### config.mk
export PLATFORM = asap7
export DESIGN_NAME = buffer_access_arbiter
export DESIGN_NICKNAME = d
export VERILOG_FILES = /design/src/rtl/buffer_access_arbiter.sv
export SDC_FILE = /design/constraint.sdc
export NUM_CORES = 1
export LEC_CHECK = 0
export ABC_CLOCK_PERIOD_IN_PS = 377
export BUFFER_PORTS_ARGS = -buffer_cell BUFx3_ASAP7_75t_R
export CAP_MARGIN = 20
export CORE_ASPECT_RATIO = 1.75
export CORE_MARGIN = 1
export CORE_UTILIZATION = 30
export CORNER = TC
export DETAILED_ROUTE_END_ITERATION = 6
export SLEW_MARGIN = 20
export SYNTH_ARGS = -nofsm -noshare
export SYNTH_HDL_FRONTEND = slang
export SYNTH_SLANG_ARGS = --single-unit
export TNS_END_PERCENT = 10
### constraint.sdc
# times in ps, capacitances in fF
create_clock -name clk -period 377 [get_ports clk]
set_clock_uncertainty 15 [all_clocks]
set_input_delay 75.4 -clock clk [delete_from_list [all_inputs] [get_ports clk]]
set_output_delay 75.4 -clock clk [all_outputs]
set_load 2 [all_outputs]
### src/rtl/buffer_access_arbiter.sv
// Arbiter for the 64-byte endpoint buffer: enforces TX/RX direction, tracks
// occupancy, and issues exactly one registered buffer strobe per grant.
module buffer_access_arbiter #(
  parameter int DEPTH = 64,
  parameter int CNT_W = 7
) (
  input  logic             clk,
  input  logic             n_rst,
  input  logic             host_wr_req,
  input  logic             host_rd_req,
  input  logic             usb_wr_req,
  input  logic             usb_rd_req,
  input  logic             clear_req,
  input  logic             flush_req,
  output logic             host_ack,
  output logic             usb_ack,
  output logic             host_err,
  output logic             usb_err,
  output logic             store_tx_data,
  output logic             get_rx_data,
  output logic             store_rx_packet_data,
  output logic             get_tx_packet_data,
  output logic             clear,
  output logic             flush,
  output logic [1:0]       mode,
  output logic [CNT_W-1:0] occupancy
);

  typedef enum logic [1:0] {
    M_IDLE = 2'b00,
    M_TX   = 2'b01,
    M_RX   = 2'b10,
    M_RSVD = 2'b11
  } mode_t;

  mode_t            r_mode, w_mode_nx;
  logic [CNT_W-1:0] r_occ, w_occ_nx;
  logic             r_ptr, w_ptr_nx;  // 0: host wins the next contention
  logic             r_host_ack, r_usb_ack, r_host_err, r_usb_err;
  logic             r_st_tx, r_get_rx, r_st_rx, r_get_tx, r_clear, r_flush;
  logic             w_host_ack_nx, w_usb_ack_nx, w_host_err_nx, w_usb_err_nx;
  logic             w_st_tx_nx, w_get_rx_nx, w_st_rx_nx, w_get_tx_nx;
  logic             w_clear_nx, w_flush_nx;
  logic             w_h_wr, w_h_rd, w_u_wr, w_u_rd;
  logic             w_h_can, w_u_can, w_grant_h, w_grant_u;
  logic             w_not_full, w_not_empty;

  // A side that was answered last cycle sits out one edge; dual requests are ignored.
  assign w_h_wr = host_wr_req & ~host_rd_req & ~(r_host_ack | r_host_err);
  assign w_h_rd = host_rd_req & ~host_wr_req & ~(r_host_ack | r_host_err);
  assign w_u_wr = usb_wr_req  & ~usb_rd_req  & ~(r_usb_ack  | r_usb_err);
  assign w_u_rd = usb_rd_req  & ~usb_wr_req  & ~(r_usb_ack  | r_usb_err);

  assign w_not_full  = (r_occ < CNT_W'(DEPTH));
  assign w_not_empty = (r_occ != '0);

  always_comb begin
    w_mode_nx     = r_mode;
    w_occ_nx      = r_occ;
    w_ptr_nx      = r_ptr;
    w_host_ack_nx = 1'b0;
    w_usb_ack_nx  = 1'b0;
    w_host_err_nx = 1'b0;
    w_usb_err_nx  = 1'b0;
    w_st_tx_nx    = 1'b0;
    w_get_rx_nx   = 1'b0;
    w_st_rx_nx    = 1'b0;
    w_get_tx_nx   = 1'b0;
    w_clear_nx    = 1'b0;
    w_flush_nx    = 1'b0;
    w_h_can       = 1'b0;
    w_u_can       = 1'b0;
    w_grant_h     = 1'b0;
    w_grant_u     = 1'b0;
    if (clear_req || flush_req) begin
      w_clear_nx = clear_req;
      w_flush_nx = ~clear_req;
      w_occ_nx   = '0;
      w_mode_nx  = M_IDLE;
    end else begin
      case (r_mode)
        M_IDLE: begin
          w_h_can = w_h_wr;
          w_u_can = w_u_wr;
        end
        M_TX: begin
          w_h_can       = w_h_wr & w_not_full;
          w_u_can       = w_u_rd & w_not_empty;
          w_host_err_nx = w_h_rd;
          w_usb_err_nx  = w_u_wr;
        end
        M_RX: begin
          w_u_can       = w_u_wr & w_not_full;
          w_h_can       = w_h_rd & w_not_empty;
          w_host_err_nx = w_h_wr;
          w_usb_err_nx  = w_u_rd;
        end
        default: w_mode_nx = M_IDLE;
      endcase
      w_grant_h = w_h_can & (~w_u_can | ~r_ptr);
      w_grant_u = w_u_can & ~w_grant_h;
      // In IDLE only writes can be granted, so a write grant also sets direction.
      if (w_grant_h) begin
        w_host_ack_nx = 1'b1;
        w_ptr_nx      = 1'b1;
        if (w_h_wr) begin
          w_st_tx_nx = 1'b1;
          w_occ_nx   = r_occ + CNT_W'(1);
          w_mode_nx  = M_TX;
        end else begin
          w_get_rx_nx = 1'b1;
          w_occ_nx    = r_occ - CNT_W'(1);
          if (r_occ == CNT_W'(1)) w_mode_nx = M_IDLE;
        end
      end else if (w_grant_u) begin
        w_usb_ack_nx = 1'b1;
        w_ptr_nx     = 1'b0;
        if (w_u_wr) begin
          w_st_rx_nx = 1'b1;
          w_occ_nx   = r_occ + CNT_W'(1);
          w_mode_nx  = M_RX;
        end else begin
          w_get_tx_nx = 1'b1;
          w_occ_nx    = r_occ - CNT_W'(1);
          if (r_occ == CNT_W'(1)) w_mode_nx = M_IDLE;
        end
      end
    end
  end

  always_ff @(posedge clk or posedge n_rst) begin
    if (n_rst) begin
      r_mode     <= M_IDLE;
      r_occ      <= '0;
      r_ptr      <= 1'b0;
      r_host_ack <= 1'b0;
      r_usb_ack  <= 1'b0;
      r_host_err <= 1'b0;
      r_usb_err  <= 1'b0;
      r_st_tx    <= 1'b0;
      r_get_rx   <= 1'b0;
      r_st_rx    <= 1'b0;
      r_get_tx   <= 1'b0;
      r_clear    <= 1'b0;
      r_flush    <= 1'b0;
    end else begin
      r_mode     <= w_mode_nx;
      r_occ      <= w_occ_nx;
      r_ptr      <= w_ptr_nx;
      r_host_ack <= w_host_ack_nx;
      r_usb_ack  <= w_usb_ack_nx;
      r_host_err <= w_host_err_nx;
      r_usb_err  <= w_usb_err_nx;
      r_st_tx    <= w_st_tx_nx;
      r_get_rx   <= w_get_rx_nx;
      r_st_rx    <= w_st_rx_nx;
      r_get_tx   <= w_get_tx_nx;
      r_clear    <= w_clear_nx;
      r_flush    <= w_flush_nx;
    end
  end

  assign host_ack             = r_host_ack;
  assign usb_ack              = r_usb_ack;
  assign host_err             = r_host_err;
  assign usb_err              = r_usb_err;
  assign store_tx_data        = r_st_tx;
  assign get_rx_data          = r_get_rx;
  assign store_rx_packet_data = r_st_rx;
  assign get_tx_packet_data   = r_get_tx;
  assign clear                = r_clear;
  assign flush                = r_flush;
  assign mode                 = r_mode;
  assign occupancy            = r_occ;

endmodule

Word-level counts from Yosys, hierarchy flattened
Index checks and enable logic that the tools add are counted.

word-level totals
  register bits = 20
  bits in latches = 0
  memory bits (writable) = 0
  bits in read-only memories = 0
  input port bits = 8
  output and inout port bits = 19
  word-level logic and storage cells = 97
  memories = 0

operators by class
  add/subtract/negate cells = 2
  $mul = 0
  div/mod/pow operators = 0
  magnitude comparators = 1
  eq/ne operators = 3
  shift-type cells = 0
  multiplexer cells = 43
  bitwise gates (word level) = 28
  reductions and logical operators = 7

operators with widths
  operator               count
  $mux W7                5
  $mux W1                27
  $and A1 B1 Y1          14
  $mux W2                7
  $not A1 Y1             11
  $add A7 B1 Y7 const B  1
  $eq A7 B1 Y1 const B   1
  $lt A7 B7 Y1 const B   1
  $reduce_bool A7 Y1     1
  $sub A7 B1 Y7 const B  1
  $pmux W1 S3            2
  $pmux W1 S2            2
  $or A1 B1 Y1           3
  $reduce_bool A3 Y1     1
  $reduce_or A3 Y1       1
  $eq A2 B1 Y1 const B   1
  $eq A2 B2 Y1 const B   1
  $logic_not A2 Y1       1
  $reduce_and A2 Y1      1
  $reduce_bool A2 Y1     1
  $logic_or A1 B1 Y1     1

Longest topological paths before layout
Gate-level depths: netlist of run 1.

  depth in word-level cells = 14
  gate-level depth with buffers = 9
  gate-level depth less buffers = 7

Least setup slack after synthesis of run 1
Ideal clock, no wire load.

  path kind = reg-to-reg
  start point = register r_occ[2], in the netlist occupancy[2]
  end point = register r_occ[1], in the netlist occupancy[1]
  setup time = 19.2 ps
  arrival = 306.7 ps
  required time = 342.8 ps
  setup slack = 36.1 ps
  cell stages (with the launch flop) = 9
  path buffers = 1
  clock period less this slack = 340.9 ps
  cells stage by stage = DFFASRHQNx1 -> AND4x2 -> NAND2x1 -> AO32x1 -> BUFx6f -> NAND2x1 -> AO21x2 -> AND4x1 -> OR5x1

between the ends
  word-level cells in the longest chain between the ends = 10
  elaborated cells between the ends (all ways) = 18
  classes of those cells = order compare: 1; mux: 6; bitwise: 9; reduce/logical: 2

RTL lines
  item                                                       RTL line  text
  start: declaration                                         37        logic [CNT_W-1:0] r_occ, w_occ_nx;
  start signal: assignment                                   148       r_occ <= w_occ_nx;
  $lt A7 B7 Y1 / $reduce_bool A7 Y1 (equally long branches)  54, 55
  $and A1 B1 Y1, on equally long branches                    93, 88
  $pmux W1 S3                                                81        case (r_mode)
  $mux W1                                                    75        if (clear_req || flush_req) begin
  $not A1 Y1                                                 100       w_grant_h = w_h_can & (~w_u_can | ~r_ptr);
  $or A1 B1 Y1                                               100
  $and A1 B1 Y1                                              100
  $not A1 Y1                                                 101       w_grant_u = w_u_can & ~w_grant_h;
  $and A1 B1 Y1                                              101
  $reduce_bool A3 Y1 (no line)                               -

Several ways; a longest one is shown, not always the timed one. The select of a mux whose other input is x is not followed.
A chain may end at the register's enable or synchronous reset.

Final worst setup path of run 1
  start point = register r_occ[3], in the netlist occupancy[3]
  end point = register r_occ[1], in the netlist occupancy[1]

The elaborated chain is that of the path after synthesis.

==> qor.txt, run 1 <==
status - finished clean
footprint of the multi-input gates - 10.8 um^2
largest area contributor in the netlist - DFFASRHQNx1
Die Width - 8.25 um
Slew @ Worst Pin - 173 ps
CP endpoint kind - flip-flop
Critical R2R Launch - occupancy[3]
post-CTS setup-driven buffer insertion count - 0
Worst Hold Launch - clear_req
top cells by count, synth - INVx1 (28), DFFASRHQNx1 (20), AND2x2 (15), AND4x1 (11), AO21x1 (11)
Storage cell area - 7.58 um^2
max cap viols - 0
Synthesis Warnings - 1
FF+latch count, synth - 20
Most Frequent Cell on Critical Path - NAND2x1
final hold slack - 7.22 ps
# port buffers - 26
cts hold-fix bufs - 0
power density over the cells - 5310 nW/um^2
Req. time, crit path - 399 ps
Syn Area/Cell - 0.126 um^2
Worst Path Arrival - 370 ps
sequential fraction of design power - 31.9%
routability cong. - 0.552
clock network fraction of total power - 30.6%
top post-synthesis cells by area - DFFASRHQNx1 (37%), AND2x2 (6.4%), INVx1 (6.0%), AND4x1 (5.5%), AO21x1 (4.7%)
number of DRC markers in iteration 0 - 40
clock tree from TritonCTS - done
first-pass GRT wire length - 729 um
Post-Syn Area - 20.5 um^2
Sw Ratio - 35.3%
share of layout cells above drive strength 1 - 35.8%
CP Class - reg -> reg
CP max stage delay - 64 ps
relative slew slack - 45.8%
number of global-route vias before repair - 1,556
Slowest cell on crit path - DFFASRHQNx1
Synth-to-Final Area Change - 29.8%
DR pass1 iterations - 4
Startpoint Class - flip-flop
GR Overflow Total - 0
die area - 107 um^2
count leader, synth - INVx1
Internal Power - 0.0915 mW
sequential fraction of the synthesis area - 37.0%
Clock Tree Buf Depth - 2
Detail Route Antenna Nets - 0
Core Area - 67.1 um^2
final hold violation count - 0
ant diodes - 0
Worst Setup SP - occupancy[3]
RSZ-0062 raised after global routing - false
FP Rows - 40
Synth cell types - 32
clk slew on worst S/H paths - 23 ps
worst-skew pair later-pin latency - 52 ps
global-route usage over all layers - 5.51%
Post-synth ARST share - 100%
Remaining DRCs - 0
TNS Setup - 0 ps
CTS root buf - BUFx4
Max Freq - 2.87 GHz
Starting Density - 30.6%
Slew Viols, Final - 0
min Tclk post-route - 348 ps
Min-Delay Path Class - in -> reg
net switching power figure - 0.0498 mW
crit-path max FO - 7
clock buffer count from CTS - 3
# clock sinks - 20
IO Pins - 27
fin nets - 224
cts repair resizes - 0
H-tree lvl count - 1
post-DP HPWL - 375 um
worst-path cell chain - AND4x2, NAND2x1, AO32x1, NAND2x1, AO21x2, AND4x1, OR5x1
final setup fails - 0
drt wl/cell - 1.56 um
vias post-DR - 1,630
largest net degree at the start of global routing - 21
VDD IR max - 1.77 mV
Gate Count Post-Synth - 163
Die Y - 12.9 um
routed vias/inst - 5.53
Lkg Pwr - 20.6 nW
number of fill cells - 372
Final Cycle Share - 92.4%
Logic pwr share - 37.5%
routed wire length - 459 um
prevailing post-synth register cell - DFFASRHQNx1
post-synth top area share - 37.0%
==> metrics by stage <==
step                worst slack [ps]  util, %  instances  total power [mW]  cell area, um^2
floorplan                       36.1        -        182            0.0885             21.3
global placement                32.6     39.0        291            0.0995             26.1
detailed placement              30.3     39.0        291            0.0995             26.1
CTS                             28.7     39.7        295             0.143             26.6
global route                    16.4     39.7        295             0.147             26.6
finish                          28.6     39.7        295             0.141             26.6
==> cell families after synthesis <==
group | share of synthesized area [%]
simple gates | 28.6
buf+inv | 10.2
compound gates | 20.1
flops | 37.0
xor+xnor | 3.91
other cells | 0.213
==> path summary, 6_finish.rpt <==
path                                endpoint  slack, ps  depth (start not counted)
min in group asynchronous              r_ptr         43                          2
worst max register to register  occupancy[1]         29                          7
worst max-delay path            occupancy[1]         29                          7
worst min-delay path                   clear          7                          1
max in group asynchronous       occupancy[3]        271                          2
worst min register to register  occupancy[5]         63                          2
==> cell usage in the layout (no fill, tap or decap) <==
cell         netlist  layout
INVx1             28      28
OR4x1              3       3
AO22x1             2       2
NAND2x1            9       9
AO21x2             1       1
AOI211x1           2       2
AO21x1            11      11
OR3x1              5       5
NOR2x1             8       8
AND4x2             1       1
DFFASRHQNx1       20      20
AND4x1            11      11
OAI22x1            1       1
TIEHIx1            1      20
OA33x2             1       1
OA21x2             5       5
BUFx3              1      38
BUFx8              0       1
XNOR2x2            5       5
OA31x2             1       1
BUFx4              0       3
OAI21x1            1       1
AO32x1             5       5
AOI21x1            3       3
AND3x2             1       1
AND3x1             8       8
OR2x2              2       2
OA22x2             1       1
OR5x1              1       1
OA211x2            2       2
AND2x2            15      15
==> power groups by stage <==
stage          Combinational (mW)  Sequential [mW]  Clock, mW
2_1_floorplan              0.0427           0.0458          0
3_3_place_gp               0.0532           0.0464          0
3_5_place_dp               0.0530           0.0464          0
4_1_cts                    0.0533           0.0452     0.0442
5_1_grt                    0.0557           0.0455     0.0461
6_report                   0.0530           0.0451     0.0432
==> layout make-up <==
cell class              instances  area share [%]
clock buffers                   4            1.81
inverters                      28            4.60
multi-input cells             105            40.6
flip-flops and latches         20            28.5
well taps                      80            8.76
tie cells                      20            3.29
repair buffers                 38            12.5
==> flip-flops by register name, indices dropped and copies added (netlist names) <==
| register | flops |
|---|---|
| flush | 1 |
| mode | 2 |
| host_ack | 1 |
| occupancy | 7 |
| get_tx_packet_data | 1 |
| get_rx_data | 1 |
| clear | 1 |
| store_tx_data | 1 |
| host_err | 1 |
| r_ptr | 1 |
| usb_ack | 1 |
| store_rx_packet_data | 1 |
| usb_err | 1 |
==> layer usage <==
layer | GRT usage [%] | share of wire [%] | wire [um]
M2 | 9.24 | 31 | 142
M3 | 13.8 | 61 | 280
M4 | 1.05 | 4.6 | 21
M5 | 2.33 | 3.3 | 15
M6 | 0 | 0 | 0
M7 | 0 | 0 | 0
==> critical path: cells and delay by family (launching register included) <==
family	cells	cell delay [ps]
AOI/OAI and AO/OA	2	90
DFF	1	64
and+or+nand+nor	5	161
(Power assumes the default switching activity.)
==> inputs of run 2 (changes only) <==
--- a/config.mk
+++ b/config.mk
@@ -5,6 +5,7 @@
 export SDC_FILE = /design/constraint.sdc
 export NUM_CORES = 1
 export LEC_CHECK = 0
+export ABC_AREA = 1
 export ABC_CLOCK_PERIOD_IN_PS = 377
 export BUFFER_PORTS_ARGS = -buffer_cell BUFx3_ASAP7_75t_R
 export CAP_MARGIN = 20
==> run 2 against run 1 <==
Synthesized cell count rose by 14%. Global-route usage shrank 0.40 points. Maximum frequency down 0.85%. Clock power down 15%. Power rose by 3.8%. Routed wire length grew 2.0%. Die area grew 13%. Register-to-register slack worse by 3 ps. Critical path type unchanged.
==> qor.txt, run 2 <==
status - finished clean
Core Area - 77.7 um^2
Gate Count Post-Synth - 186
CP Class - reg -> reg
power density over the cells - 4940 nW/um^2
global-route usage over all layers - 5.11%
most common cell after layout, fill and taps aside - BUFx3
Final Cycle Share - 93.2%
number of DRC markers in iteration 0 - 36
Slew @ Worst Pin - 176 ps
Slew Viols, Final - 0
drt wl/cell - 1.46 um
worst-path cell chain - NAND2x2, NOR2x2, NAND2x2, AOI21x1, OAI21x1, NAND2x1, AO21x1, NAND2x1
prevailing post-synth register cell - DFFASRHQNx1
crit-path max FO - 13
Die Width - 8.74 um
placed cells - 317
count leader, synth - INVx1
Worst Path Arrival - 372 ps
IO Pins - 27
top cells by count, synth - INVx1 (24), NAND2x1 (23), NOR2x1 (23), DFFASRHQNx1 (20)
post-DP HPWL - 387 um
number of fill cells - 457
DR pass1 iterations - 2
Synthesis Warnings - 1
FF+latch count, synth - 20
Post-Syn Area - 23.9 um^2
FP Rows - 43
routability cong. - 0.541
critical path's top delay family - compound AO/OA/AOI/OAI gates
relative slew slack - 45.0%
max FFs per register - 7
CP max stage delay - 81 ps
VDD IR max - 1.38 mV
Starting Density - 30.7%
Synth-to-Final Area Change - 24.4%
clock tree from TritonCTS - done
top post-synthesis cells by area - DFFASRHQNx1 (32%), NAND2x1 (8.4%), NOR2x1 (8.4%), AOI21x1 (6.8%), OAI21x1 (6.8%)
Storage cell area - 7.58 um^2
TNS Setup - 0 ps
GR Overflow Total - 0
CP endpoint kind - flip-flop
sequential fraction of the synthesis area - 31.8%
fin nets - 244
share of layout cells above drive strength 1 - 31.5%
Clock Tree Buf Depth - 2
largest area contributor in the netlist - DFFASRHQNx1
routed wire length - 468 um
Startpoint Class - flip-flop
final setup fails - 0
vias post-DR - 1,616
Min-Delay Path Class - in -> reg
crit path buf inv count - 0
max cap viols - 0
H-tree lvl count - 1
clk slew on worst S/H paths - 25 ps
die area - 121 um^2
Remaining DRCs - 0
footprint of the multi-input gates - 13.9 um^2
cts repair resizes - 0
min Tclk post-route - 351 ps
Req. time, crit path - 398 ps
Critical R2R Launch - occupancy[0]
routed vias/inst - 5.03
number of global-route vias before repair - 1,646
clock buffer count from CTS - 3
fin cells - 321
worst-skew pair later-pin latency - 53 ps
# clock sinks - 20
Max Freq - 2.85 GHz
largest net degree at the start of global routing - 21
post-synth top area share - 31.8%
Post-synth ARST share - 100%
ant diodes - 0
Lkg Pwr - 22.2 nW
Worst Hold Launch - clear_req
Detail Route Antenna Nets - 0
cts hold-fix bufs - 0
Worst Setup SP - occupancy[0]
final hold slack - 6.25 ps
Slowest cell on crit path - DFFASRHQNx1
first-pass GRT wire length - 766 um
CTS root buf - BUFx4
final hold violation count - 0
Synth cell types - 30
Die Y - 13.8 um
Syn Area/Cell - 0.128 um^2
# port buffers - 26
RSZ-0062 raised after global routing - false
Final Power - 0.147 mW
post-CTS setup-driven buffer insertion count - 0
most frequent cells in the layout - BUFx3 (31), INVx1 (24), NOR2x1 (23), NAND2x1 (23)
[run 2: final cells by class]
type,count,share of cell area [%]
Clock inverter,1,0.245
Sequential cell,20,25.5
Clock buffer,3,1.03
Inverter,34,5.89
Tie cell,20,2.95
Tap cell,86,8.44
Multi-Input combinational cell,126,46.8
Timing Repair Buffer,31,9.13
[run 2: stage by stage]
stage / worst slack [ps] / cell area (um^2) / util, %
after floorplan: 62.0 / 24.7 / -
after global placement: 36.5 / 29.3 / 37.7
after detailed placement: 28.8 / 29.3 / 37.7
after CTS: 29.1 / 29.7 / 38.2
after global routing: 13.1 / 29.7 / 38.2
final: 25.7 / 29.7 / 38.2
[run 2: where the power goes]
group / total [mW] / leakage, nW / switching (mW) / internal (mW)
combinational: 0.0649 / 18.8 / 0.0391 / 0.0258
clock: 0.0368 / 0.435 / 0.0213 / 0.0156
sequential: 0.0450 / 2.96 / 0.00338 / 0.0416
total: 0.147 / 22.2 / 0.0637 / 0.0830
[run 2: metal layers]
layer | wire length [um] | vias up | track usage, %
M4 | 16 | 18 | 0.922
M5 | 22 | 0 | 2.61
M7 | 0 | - | 0
M1 | - | 655 | -
M6 | 0 | 0 | 0
M3 | 274 | 45 | 12.3
M2 | 155 | 898 | 8.77
[run 2: logic make-up after synthesis]
family / after synthesis / synth area share [%]
AND/OR/NAND/NOR: 76 / 33.0
AO/OA/AOI/OAI: 40 / 18.4
other: 1 / 0.183
flip-flops: 20 / 31.8
buffers and inverters: 39 / 9.84
XOR/XNOR: 10 / 6.72
[run 2: worst reg2reg max path, stage by stage (launching register included)]
cell,delay (ps)
DFFASRHQNx1,81
NAND2x2,34
NOR2x2,27
NAND2x2,24
AOI21x1,28
OAI21x1,68
NAND2x1,19
AO21x1,27
NAND2x1,11
[run 2: worst paths after layout]
| check | end | cells past startpoint | slack [ps] |
|---|---|---|---|
| max in group asynchronous | occupancy[3] | 2 | 270 |
| worst min register to register | r_ptr | 2 | 74 |
| worst max register to register | occupancy[2] | 8 | 26 |
| min in group asynchronous | clear | 2 | 42 |
| worst max-delay path | occupancy[2] | 8 | 26 |
| worst min-delay path | clear | 1 | 6 |
